File: src/rtl/switch_debounce_pkg.sv
// Shared constants for the switch/button input-conditioning bank.
// Downstream stages (e.g. the two-input XOR combiner) import SW_BANK_N_CH so
// the channel count stays consistent across the board.
package switch_debounce_pkg;

  // Number of switch/button channels on the board.
  localparam int unsigned SW_BANK_N_CH        = 2;
  // Default synchroniser depth per channel.
  localparam int unsigned SYNC_STAGES_DEFAULT = 2;
  // Default stable-cycle requirement before a level change is accepted.
  localparam int unsigned DB_CYCLES_DEFAULT   = 1000000;

  // Counter width able to hold 0..db_cycles.
  function automatic int unsigned db_cnt_w(input int unsigned db_cycles);
    return $clog2(db_cycles + 1);
  endfunction

endpackage

File: src/rtl/switch_debounce_ch.sv
// One debounce channel: synchroniser, stability counter, registered level,
// and optional registered rise/fall pulses.
// Optional feature macro: SWITCH_DEBOUNCE_EDGE_EN (builds the pulse registers;
// otherwise rise_o/fall_o are constant 0).
// Ports:
//   clk     - sole clock
//   rst     - synchronous active-high reset
//   raw_i   - asynchronous switch level
//   out_o   - debounced level (registered)
//   rise_o  - one-cycle pulse when out_o goes 0->1
//   fall_o  - one-cycle pulse when out_o goes 1->0
module debounce_ch
  import switch_debounce_pkg::*;
#(
  parameter int unsigned SYNC_STAGES = SYNC_STAGES_DEFAULT,
  parameter int unsigned DB_CYCLES   = DB_CYCLES_DEFAULT
) (
  input  logic clk,
  input  logic rst,
  input  logic raw_i,
  output logic out_o,
  output logic rise_o,
  output logic fall_o
);

  localparam int unsigned    CNT_W    = db_cnt_w(DB_CYCLES);
  localparam logic [CNT_W-1:0] CNT_TERM = CNT_W'(DB_CYCLES - 1);

  logic [SYNC_STAGES-1:0] sync_q, sync_d;
  logic [CNT_W-1:0]       cnt_q, cnt_d;
  logic                   out_q, out_d;
  logic                   s;
  logic                   flip;

  // Synchroniser shift, stability counter and level update.
  always_comb begin
    sync_d = {sync_q[SYNC_STAGES-2:0], raw_i};
    s      = sync_q[SYNC_STAGES-1];
    flip   = (s != out_q) && (cnt_q == CNT_TERM);
    out_d  = out_q;
    cnt_d  = '0;
    if (flip) begin
      out_d = s;
    end else if (s != out_q) begin
      // Cannot pass CNT_TERM: the terminal count always takes the flip branch.
      cnt_d = CNT_W'(cnt_q + CNT_W'(1));
    end
  end

  always_ff @(posedge clk) begin
    if (rst) begin
      sync_q <= '0;
      cnt_q  <= '0;
      out_q  <= 1'b0;
    end else begin
      sync_q <= sync_d;
      cnt_q  <= cnt_d;
      out_q  <= out_d;
    end
  end

  assign out_o = out_q;

`ifdef SWITCH_DEBOUNCE_EDGE_EN
  logic rise_q, rise_d;
  logic fall_q, fall_d;

  // Pulses load on the same edge as out_q, so they coincide with the new level.
  always_comb begin
    rise_d = flip & s;
    fall_d = flip & ~s;
  end

  always_ff @(posedge clk) begin
    if (rst) begin
      rise_q <= 1'b0;
      fall_q <= 1'b0;
    end else begin
      rise_q <= rise_d;
      fall_q <= fall_d;
    end
  end

  assign rise_o = rise_q;
  assign fall_o = fall_q;
`else
  assign rise_o = 1'b0;
  assign fall_o = 1'b0;
`endif

endmodule

File: src/rtl/switch_debounce.sv
// Input-conditioning bank for raw switch/button pins: N_CH independent
// synchronise-and-debounce channels. The top level only fans ports out.
// Optional feature macro: SWITCH_DEBOUNCE_EDGE_EN (registered rise/fall
// pulses; when undefined rise/fall are constant 0, port list unchanged).
// Ports:
//   clk   - sole clock
//   rst   - synchronous active-high reset
//   raw   - [N_CH] asynchronous switch/button levels
//   out   - [N_CH] debounced registered levels
//   rise  - [N_CH] one-cycle pulse on out 0->1
//   fall  - [N_CH] one-cycle pulse on out 1->0
module switch_debounce
  import switch_debounce_pkg::*;
#(
  parameter int unsigned N_CH        = SW_BANK_N_CH,
  parameter int unsigned SYNC_STAGES = SYNC_STAGES_DEFAULT,
  parameter int unsigned DB_CYCLES   = DB_CYCLES_DEFAULT
) (
  input  logic            clk,
  input  logic            rst,
  input  logic [N_CH-1:0] raw,
  output logic [N_CH-1:0] out,
  output logic [N_CH-1:0] rise,
  output logic [N_CH-1:0] fall
);

  // Derived counter width; each channel computes the same value internally.
  localparam int unsigned CNT_W = db_cnt_w(DB_CYCLES);

  for (genvar i = 0; i < N_CH; i++) begin : g_ch
    debounce_ch #(
      .SYNC_STAGES(SYNC_STAGES),
      .DB_CYCLES  (DB_CYCLES)
    ) u_ch (
      .clk   (clk),
      .rst   (rst),
      .raw_i (raw[i]),
      .out_o (out[i]),
      .rise_o(rise[i]),
      .fall_o(fall[i])
    );
  end

endmodule

File: config.mk
export PLATFORM = asap7
export DESIGN_NAME = switch_debounce
export DESIGN_NICKNAME = d
export VERILOG_FILES = /design/src/rtl/switch_debounce_pkg.sv /design/src/rtl/switch_debounce_ch.sv /design/src/rtl/switch_debounce.sv
export SDC_FILE = /design/constraint.sdc
export NUM_CORES = 1
export LEC_CHECK = 0
export BUFFER_PORTS_ARGS = -buffer_cell BUFx2_ASAP7_75t_R
export CAP_MARGIN = 25
export CORE_MARGIN = 2
export CORE_UTILIZATION = 40
export CORNER = WC
export DETAILED_ROUTE_END_ITERATION = 6
export PLACE_DENSITY = 0.64
export SLEW_MARGIN = 10
export SYNTH_ARGS = -nofsm -noshare
export SYNTH_HDL_FRONTEND = slang
export SYNTH_SLANG_ARGS = --single-unit
File: constraint.sdc
# times in ps, capacitances in fF
create_clock -name clk -period 830 [get_ports clk]
set_clock_uncertainty 5 [all_clocks]
set_input_delay 166 -clock clk [delete_from_list [all_inputs] [get_ports clk]]
set_output_delay 166 -clock clk [all_outputs]
set_load 3 [all_outputs]
==> flow_metrics.tcl, run 1 <==
set metrics [dict create \
    status "finished clean" \
    via_count 1614 \
    ys_seq_area_share_pct 46.4 \
    cp_data_required_time_ps 905 \
    path_class "register to register" \
    grt_overflow 0 \
    finalPower_mw 0.0749 \
    dr.pass1.iters 3 \
    path_cells "OR5x1, OR2x2, OR4x1, OA21x2, OA211x2" \
    critPathBufInv 0 \
    clock_power_share_pct 28.5 \
    rows 30 \
    slew_headroom_pct 32.9 \
    dieArea_um2 156 \
    cts-hold-fix-buffers 0 \
    insertion_delay_ps 80 \
    synth_cell_types 23 \
    reg2regPathDepth 5 \
    regToRegStartpoint "g_ch[0].u_ch.cnt_q[0]$_SDFF_PP0_" \
    hold_path_class "register to register" \
    finalHoldViolCount 0 \
    dieHeight_um 12.5 \
    tightest_slew_ps 215 \
    switching_power_mw 0.0158 \
    clock_sinks 46 \
    clkTransAtPathRegs_ps 53 \
    grt_pass1_vias 1506 \
    cts-root-buf "BUFx2" \
    wl_um 369 \
    postRouteAntennaNets 0 \
    crit_path_end_kind "register" \
    grt_max_degree 21 \
    max_clock_freq_ghz 1.98 \
    hold_end "g_ch[1].u_ch.sync_q[1]$_SDFF_PP0_" \
    synth_seq_cells 46 \
    layout_commonest_cell "DFFHQNx1" \
    timing.final.crit_share_pct 60.8 \
    grtUsagem2_pct 7.31 \
    rsz0062_at_grt "no" \
    grt_usage_pct 3.10 \
    p_int_mw 0.0587 \
    cts_tree "done" \
    start_util_pct 42.4 \
    grtUsagem4_pct 1.74 \
    area_delta_synth_final_pct 5.40 \
    yosys_warnings 1 \
    fin_crit_ps 505 \
    hpwlAfterDp_um 267 \
    core_um2 68.2 \
    cts_buffer_depth 2 \
    min_from "g_ch[1].u_ch.sync_q[0]$_SDFF_PP0_" \
    irDropWorstVdd_mv 0.615 \
    io_pins 10 \
    tns_ps 0 \
    maxCapViolations 0 \
    diodes 0 \
    seqPwrFrac_pct 69.1 \
    p_leak_nw 365 \
    wl_per_cell_um 1.36 \
    grt_busiest_layer "M2" \
    numCtsBuffers 5 \
    h-tree-depth 2 \
    avgSynthCellArea_um2 0.138 \
    chipWidth_um 12.5 \
    cp_slowest_cell "DFFHQNx1" \
    gp_congestion 0.509 \
    vias_per_cell 5.96 \
    whs_path_depth 1 \
    powerDensity_nw_per_um2 2460 \
    grt_use_m3_pct 5.23 \
    ff2ff_setup_slack_ps 325 \
    syn_inst 210 \
    critPathMaxStageDelay_ps 111 \
    syn_area_um2 28.9 \
    grt_pass1_wl_um 642 \
    port_buffers 5 \
    slew_viol_final 0 \
    power_frac_comb_pct 2.4 \
    cp_top_family "simple AND/OR/NAND/NOR gates" \
    worstPathArrival_ps 580 \
    cts-resized-gates 0 \
    layout_common_cells "DFFHQNx1, AND3x1, NAND2x1, OR3x1, AND2x2" \
    nets 215 \
    swShare_pct 21.1 \
    post-route-util_pct 44.6 \
    drive_gt1_share_pct 24.2 \
    postCtsSetupBuffers 0 \
    cp_max_fo 19 \
    finalSetupViolations 0 \
    worstSetupStartpointType "register" \
    dr.first_iter.drc_count 42 \
    reg2reg_to "g_ch[0].u_ch.cnt_q[8]$_SDFF_PP0_" \
    drc_errors 0 \
]
==> flip-flops by register name, summed over array words and instances (netlist names) <==
signal / count
g_ch.u_ch.cnt_q: 40
g_ch.u_ch.sync_q: 4
g_ch.u_ch.out_o: 2
==> cell families after synthesis <==
logic type	Yosys count	synth area share, %
AOI/OAI and AO/OA	13	5.20
xor gates and xnor gates	11	6.10
and+or+nand+nor	116	36.5
buffers and inverters	23	5.65
other	1	0.151
DFF	46	46.4
==> how the worst max path moves through the flow <==
| stage | startpoint | to | slack, ps | cells past startpoint |
|---|---|---|---|---|
| after floorplan | g_ch[0].u_ch.cnt_q[0]$_SDFF_PP0_ | g_ch[0].u_ch.cnt_q[8]$_SDFF_PP0_ | 349 | 8 |
| after global placement | g_ch[0].u_ch.cnt_q[0]$_SDFF_PP0_ | g_ch[0].u_ch.cnt_q[8]$_SDFF_PP0_ | 335 | 5 |
| after detailed placement | g_ch[0].u_ch.cnt_q[0]$_SDFF_PP0_ | g_ch[0].u_ch.cnt_q[8]$_SDFF_PP0_ | 330 | 5 |
| after CTS | g_ch[0].u_ch.cnt_q[0]$_SDFF_PP0_ | g_ch[0].u_ch.cnt_q[8]$_SDFF_PP0_ | 325 | 5 |
| after global routing | g_ch[0].u_ch.cnt_q[0]$_SDFF_PP0_ | g_ch[0].u_ch.cnt_q[8]$_SDFF_PP0_ | 311 | 5 |
| final | g_ch[0].u_ch.cnt_q[0]$_SDFF_PP0_ | g_ch[0].u_ch.cnt_q[8]$_SDFF_PP0_ | 325 | 5 |
==> synthesized netlist by cell type <==
| library cell | number | area share [%] |
|---|---|---|
| OAI21x1 | 10 | 4.0 |
| NOR3x1 | 1 | 0.55 |
| INVx4 | 1 | 0.30 |
| NOR2x1 | 5 | 1.5 |
| TIELOx1 | 1 | 0.15 |
| OR5x1 | 3 | 1.2 |
| OR2x2 | 10 | 3.0 |
| AND4x1 | 3 | 1.1 |
| AND5x1 | 1 | 0.40 |
| OR3x1 | 16 | 4.8 |
| AND2x2 | 14 | 4.2 |
| DFFHQNx1 | 46 | 46 |
| XNOR2x2 | 2 | 1.1 |
| OR4x1 | 11 | 3.9 |
| BUFx2 | 10 | 2.5 |
| OA211x2 | 2 | 0.81 |
| BUFx6f | 2 | 1.0 |
| XOR2x2 | 9 | 5.0 |
| BUFx3 | 2 | 0.61 |
| OA21x2 | 1 | 0.35 |
| NAND2x1 | 22 | 6.7 |
| AND3x1 | 30 | 9.1 |
| INVx1 | 8 | 1.2 |
==> through the flow <==
stage,hold slack (ps),cell area [um^2],std cells,setup slack [ps]
2_1_floorplan,65.2,29.0,213,349
3_3_place_gp,67.3,29.9,264,335
3_5_place_dp,67.0,29.9,264,330
4_1_cts,66.1,30.5,271,325
5_1_grt,67.0,30.5,271,311
6_report,65.9,30.5,271,325
==> worst register-to-register path, delay by kind of cell (launching register included) <==
| family | cells | stage delay [ps] |
|---|---|---|
| AOI/OAI and AO/OA | 2 | 153 |
| and+or+nand+nor | 3 | 237 |
| DFF | 1 | 111 |
==> metal layers <==
layer / vias up / routed length [um]
M3: 49 / 153
M2: 852 / 180
M7: - / 0
M1: 704 / -
M5: 0 / 9
M6: 0 / 0
M4: 9 / 26
==> cell type report <==
cell class	count	area, um^2
inverters	9	0.437
multi-input cells	140	13.8
fillers	347	37.8
flip-flops and latches	46	13.4
clock buffers	7	0.510
tie cells	4	0.175
well taps	60	1.75
repair buffers	5	0.365
==> power by group through the flow <==
stage | Combinational (mW) | Clock (mW) | Sequential, mW
4_1_cts | 0.00179 | 0.0218 | 0.0518
3_3_place_gp | 0.00178 | 0 | 0.0540
2_1_floorplan | 0.00186 | 0 | 0.0540
6_report | 0.00179 | 0.0213 | 0.0518
5_1_grt | 0.00191 | 0.0234 | 0.0519
3_5_place_dp | 0.00178 | 0 | 0.0540
No activity file was read; power rests on OpenSTA's default activity.
==> run 2: changes to the inputs <==
Settings changed: ABC_AREA set to 1, PLACE_DENSITY 0.64 to 0.66.
Clock period 830 ps to 415 ps, I/O delays scaled along.
==> run 2 against run 1 <==
Global-route usage is 0.34 points higher. Largest power group unchanged. Utilization is 2.1 points higher. Worst hold slack worse by 46 ps. Worst setup slack worse by 300 ps.
==> flow_metrics.tcl, run 2 <==
set metrics [dict create \
    status "finished clean" \
    synth_top_flop_cell "DFFHQNx1" \
    dr.first_iter.drc_count 65 \
    timing.final.crit_share_pct 94.8 \
    hold_path_class "input pin to register" \
    worstSetupStartpointType "register" \
    io_pins 10 \
    dieArea_um2 185 \
    hpwlAfterDp_um 372 \
    crit_path_frequent_cell "NOR2x2" \
    finalSetupViolations 0 \
    async_reset_ff_share_pct 0 \
    diodes 0 \
    critPathMaxStageDelay_ps 116 \
    synth_top_area_share_pct 36.4 \
    postRouteAntennaNets 0 \
    seqPwrFrac_pct 52.8 \
    synth_seq_cells 46 \
    largest_reg_flops 40 \
    clock_power_share_pct 44.5 \
    p_int_mw 0.154 \
    clock_sinks 46 \
    drive_gt1_share_pct 26.5 \
    max_clock_freq_ghz 2.54 \
    yosysMostFrequentCell "NOR2x1" \
    powerDensity_nw_per_um2 4820 \
    cp_max_fo 5 \
    ys_seq_area_share_pct 36.4 \
    path_cells "NOR2x2, NAND2x1, NOR2x2, NAND3x1, XOR2x2, NOR2x1" \
    tightest_slew_ps 83.7 \
    numCtsBuffers 5 \
    port_buffers 5 \
    grt_usage_pct 3.44 \
    syn_inst 280 \
    irDropWorstVdd_mv 2.43 \
    dr.pass1.iters 3 \
    power_frac_comb_pct 2.7 \
    synth_area_leader_cell "DFFHQNx1" \
    nets 301 \
    fillerInstances 454 \
    dr_wl_m4_um 17 \
    insertion_delay_ps 89 \
    m2Wirelength_um 213 \
    gp_congestion 0.514 \
    reg2regPathDepth 6 \
    worstPathArrival_ps 451 \
    core_um2 87.2 \
    min_from "rst" \
    top_register "g_ch.u_ch.cnt_q" \
    wl_per_cell_um 1.32 \
    reg2reg_to "g_ch[0].u_ch.cnt_q[14]$_SDFF_PP0_" \
    dieHeight_um 13.6 \
    wl_um 482 \
    whs_path_depth 3 \
    drc_errors 0 \
    via_count 2019 \
    grt_overflow 0 \
    cts_tree "done" \
    hold_end "g_ch[1].u_ch.sync_q[1]$_SDFF_PP0_" \
    cp_data_required_time_ps 473 \
    p_leak_nw 454 \
    yosys_warnings 1 \
    rsz0062_at_grt "no" \
    cts-resized-gates 0 \
    grt_pass1_vias 1991 \
    clkTransAtPathRegs_ps 77 \
    syn_area_um2 36.8 \
    swShare_pct 21.1 \
    h-tree-depth 2 \
    finalHoldViolCount 0 \
    path_class "register to register" \
    cts-root-buf "BUFx2" \
    finalPower_mw 0.196 \
    grt_pass1_wl_um 849 \
    vias_per_cell 5.52 \
    chipWidth_um 13.6 \
    fin_crit_ps 393 \
    cts_buffer_depth 2 \
    switching_power_mw 0.0414 \
    avgSynthCellArea_um2 0.131 \
    cp_slowest_cell "DFFHQNx1" \
    synth_cell_types 27 \
    rows 34 \
    slew_viol_final 0 \
    worst_hold_slack_ps 20.3 \
    regToRegStartpoint "g_ch[0].u_ch.cnt_q[1]$_SDFF_PP0_" \
    synth_area_leaders "DFFHQNx1, NOR2x1, XOR2x2" \
    slew_headroom_pct 73.9 \
    synth_common_cells "NOR2x1, DFFHQNx1, INVx1" \
    seq_area_um2 13.4 \
    grt_max_degree 20 \
    dr_wl_m3_um 242 \
    tns_ps 0 \
    ff2ff_setup_slack_ps 22 \
    layout_commonest_cell "NOR2x1" \
    maxCapViolations 0 \
    area_delta_synth_final_pct 10.7 \
    start_util_pct 42.2 \
    multi_input_area_um2 20.9 \
    crit_path_end_kind "register" \
    layout_common_cells "NOR2x1, DFFHQNx1, INVx1, NAND2x1, BUFx2" \
]
==> run 2: cell types whose count changed in the layout (fill, tap and decap cells not counted), moves of 6 or more <==
cell     previous run  this run
AND3x1             30        13
AOI21x1             0        10
BUFx2              12        18
INVx1               8        27
NAND3x1             0        10
NOR2x1              5        58
OR2x2              10         1
OR3x1              16         6
OR4x1              11         1
XNOR2x2             2         9
XOR2x2              9        16
==> run 2: timing repair <==
item                       4_1_cts  5_1_grt
setup endpoints to repair        0        6
hold endpoints to repair         2        2
setup buffers                    0        2
hold buffers                     1        2
==> run 2: kinds of logic after synthesis <==
| logic type | share of synthesized area, % |
|---|---|
| AND/OR/NAND/NOR | 37.3 |
| AO/OA/AOI/OAI | 8.44 |
| other | 0.119 |
| buffers and inverters | 6.77 |
| flip-flops | 36.4 |
| XOR/XNOR | 10.9 |
==> run 2: worst max-delay path by stage <==
| stage | startpoint | end | slack [ps] | cells past startpoint |
|---|---|---|---|---|
| finish | g_ch[0].u_ch.cnt_q[1]$_SDFF_PP0_ | g_ch[0].u_ch.cnt_q[14]$_SDFF_PP0_ | 22 | 6 |
| global route | g_ch[0].u_ch.cnt_q[1]$_SDFF_PP0_ | g_ch[0].u_ch.cnt_q[14]$_SDFF_PP0_ | 7 | 6 |
| CTS | g_ch[1].u_ch.cnt_q[0]$_SDFF_PP0_ | g_ch[1].u_ch.cnt_q[18]$_SDFF_PP0_ | 9 | 7 |
| detailed placement | g_ch[1].u_ch.cnt_q[0]$_SDFF_PP0_ | g_ch[1].u_ch.cnt_q[18]$_SDFF_PP0_ | 28 | 7 |
| global placement | g_ch[1].u_ch.cnt_q[0]$_SDFF_PP0_ | g_ch[1].u_ch.cnt_q[18]$_SDFF_PP0_ | 35 | 7 |
| floorplan | g_ch[1].u_ch.cnt_q[0]$_SDFF_PP0_ | g_ch[1].u_ch.cnt_q[15]$_SDFF_PP0_ | 37 | 10 |
==> run 2: area by class of cell <==
| class | count | area share [%] |
|---|---|---|
| flip-flops and latches | 46 | 32.9 |
| tie cells | 4 | 0.429 |
| repair buffers | 16 | 3.11 |
| multi-input cells | 192 | 51.2 |
| well taps | 68 | 4.86 |
| clock buffers | 7 | 3.04 |
| inverters | 32 | 3.68 |
| clock inverters | 1 | 0.787 |
==> run 2: metrics by stage <==
step	instances	util, %	setup slack [ps]	cell area, um^2
6_report	366	46.7	21.6	40.8
3_5_place_dp	353	44.5	28.2	38.8
2_1_floorplan	283	-	37.3	36.9
5_1_grt	366	46.7	7.09	40.8
4_1_cts	362	46.4	9.14	40.5
3_3_place_gp	353	44.5	35.5	38.8
==> run 2: power by group through the flow <==
stage	logic [mW]	clock network (mW)	registers, mW
after floorplan	0.00468	0	0.108
after global placement	0.00472	0	0.108
after detailed placement	0.00473	0	0.108
after CTS	0.00486	0.0881	0.104
after global routing	0.00556	0.0916	0.104
final	0.00527	0.0874	0.104
==> run 2: metal layers <==
layer	vias up	part of all wire [%]	GRT usage [%]
M1	892	-	-
M2	1071	44	7.53
M3	42	50	7.10
M4	14	3.5	1.20
M5	0	2.1	0.824
M6	0	0	0
M7	-	0	0
==> run 2: critical path: cells and delay by family, from the launching register on <==
kind,cells,cell delay (ps)
AND/OR/NAND/NOR,5,192
XOR/XNOR,1,55
flip-flops,1,116
==> run 3: changes to the inputs <==
==> constraint.sdc (replaced) <==
# times in ps, capacitances in fF
create_clock -name clk -period 415 [get_ports clk]
set_clock_uncertainty 5 [all_clocks]
set_input_delay 62.25 -clock clk [delete_from_list [all_inputs] [get_ports clk]]
set_output_delay 62.25 -clock clk [all_outputs]
set_load 3 [all_outputs]
==> run 3 against run 2 <==
Final area down 1.5%. Combinational power hardly changed. Sequential share of layout area rose by 0.51 points. Largest power group unchanged. Worst hold slack worse by 1.6 ps.
==> flow_metrics.tcl, run 3 (synthesized netlist as in run 2, its figures left out) <==
set metrics [dict create \
    path_class "register to register" \
    postRouteAntennaNets 0 \
    grt_overflow 0 \
    finalNonFillerCells 366 \
    dr.first_iter.drc_count 47 \
    wl_um 464 \
    finalHoldViolCount 0 \
    worstPathArrival_ps 458 \
    status "finished clean" \
    gp_congestion 0.525 \
    max_clock_freq_ghz 2.50 \
    rsz0062_at_grt "no" \
    cts-root-buf "BUFx2" \
    hpwlAfterDp_um 371 \
    worstSetupStartpointType "register" \
    start_util_pct 42.2 \
    vias_per_cell 5.50 \
    h-tree-depth 2 \
    cts_buffer_depth 2 \
    grt_busiest_layer "M2" \
    dieArea_um2 185 \
    dieHeight_um 13.6 \
    stdcell_area_um2 40.1 \
    finalSetupViolations 0 \
    grt_pass1_vias 2029 \
    nets 301 \
    cts-resized-gates 0 \
    clkTransAtPathRegs_ps 66 \
    seqPwrFrac_pct 59.7 \
    clock_power_share_pct 37.3 \
    crit_path_end_kind "register" \
    port_buffers 5 \
    slew_headroom_pct 74.1 \
    dpl-instance-area_um2 38.8 \
    grtUsagem4_pct 1.17 \
    core_um2 87.2 \
    seq_area_um2 13.4 \
    post-route-util_pct 46.0 \
    grtUsagem2_pct 7.24 \
    area_delta_synth_final_pct 9.03 \
    diodes 0 \
    io_pins 10 \
    fillerInstances 448 \
    drive_gt1_share_pct 26.5 \
    via_count 2012 \
    ff2ff_setup_slack_ps 16 \
    grt_max_degree 20 \
    switching_power_mw 0.0369 \
    chipWidth_um 13.6 \
    top_register "g_ch.u_ch.cnt_q" \
    irDropWorstVdd_mv 2.21 \
    cts_tree "done" \
    swShare_pct 21.2 \
    insertion_delay_ps 85 \
    p_leak_nw 443 \
    rows 34 \
    multi_input_area_um2 20.9 \
    largest_reg_flops 40 \
    hold_path_class "input pin to register" \
    drc_errors 0 \
    layout_common_cells "NOR2x1, DFFHQNx1, INVx1, NAND2x1, BUFx2" \
    grt_usage_pct 3.33 \
    dp_cells 353 \
    grt_pass1_wl_um 820 \
    critPathMaxStageDelay_ps 116 \
    wl_per_cell_um 1.27 \
    cp_max_fo 7 \
    slew_viol_final 0 \
    powerDensity_nw_per_um2 4330 \
    tightest_slew_ps 83.0 \
    tns_ps 0 \
    timing.final.crit_share_pct 96.2 \
    cp_data_required_time_ps 474 \
    numCtsBuffers 5 \
    cp_top_family "simple AND/OR/NAND/NOR gates" \
    clock_sinks 46 \
    path_cells "NOR2x2, NAND2x2, NOR2x1, NAND2x1, INVx2, AO21x1, AOI21x1" \
    fin_crit_ps 399 \
    layout_commonest_cell "NOR2x1" \
    critPathBufInv 1 \
    dr.pass1.iters 4 \
    p_int_mw 0.136 \
    cp_slowest_cell "DFFHQNx1" \
    grt_use_m3_pct 6.80 \
    maxCapViolations 0 \
    power_frac_comb_pct 3.0 \
]
run 3: changes by cell type in the layout (fill, tap and decap cells not counted), sizes merged:
cell	before	now
INV	32	33
CKINVDC	1	0
run 3: power by group through the flow:
stage / Clock, mW / Sequential, mW / Combinational (mW)
after floorplan: 0 / 0.108 / 0.00468
after global placement: 0 / 0.108 / 0.00470
after detailed placement: 0 / 0.108 / 0.00469
after CTS: 0.0665 / 0.104 / 0.00508
after global routing: 0.0700 / 0.104 / 0.00554
final: 0.0648 / 0.104 / 0.00524
run 3: worst paths after layout:
check / startpoint / end / depth (start not counted)
min reg2reg: g_ch[1].u_ch.sync_q[0]$_SDFF_PP0_ / g_ch[1].u_ch.sync_q[1]$_SDFF_PP0_ / 1
max reg2reg: g_ch[1].u_ch.cnt_q[0]$_SDFF_PP0_ / g_ch[1].u_ch.cnt_q[16]$_SDFF_PP0_ / 7
min: raw[1] / g_ch[1].u_ch.sync_q[0]$_SDFF_PP0_ / 3
max: g_ch[1].u_ch.cnt_q[0]$_SDFF_PP0_ / g_ch[1].u_ch.cnt_q[16]$_SDFF_PP0_ / 7
run 3: layout make-up:
cell class | count | share of cell area, %
clock buffer | 7 | 2.18
clock inverter | 1 | 0.182
inverter | 32 | 3.74
multi-input combinational | 192 | 52.0
sequential | 46 | 33.4
tap | 68 | 4.94
tie | 4 | 0.436
timing repair buffer | 16 | 3.12
run 3: routing by layer:
metal | vias up | wire (um)
M7 | - | 0
M6 | 0 | 0
M5 | 0 | 9
M4 | 13 | 16
M3 | 33 | 234
M2 | 1074 | 202
M1 | 892 | -
run 3: worst min-delay path: cells and delay by family:
kind                   cells  cell delay [ps]
buffers and inverters      2               49
AND/OR/NAND/NOR            1               28
run 3: stage by stage:
stage	setup slack, ps	hold WS [ps]	total power [mW]
floorplan	37.3	50.0	0.113
global placement	34.9	67.0	0.113
detailed placement	26.4	68.2	0.113
CTS	13.9	3.86	0.175
global route	0.303	8.63	0.179
finish	15.6	18.7	0.174
run 3: what timing repair did:
| action | CTS | global route |
|---|---|---|
| setup buffers | 0 | 1 |
| hold endpoints to repair | 4 | 1 |
| setup endpoints to repair | 0 | 1 |
| hold buffers | 3 | 1 |
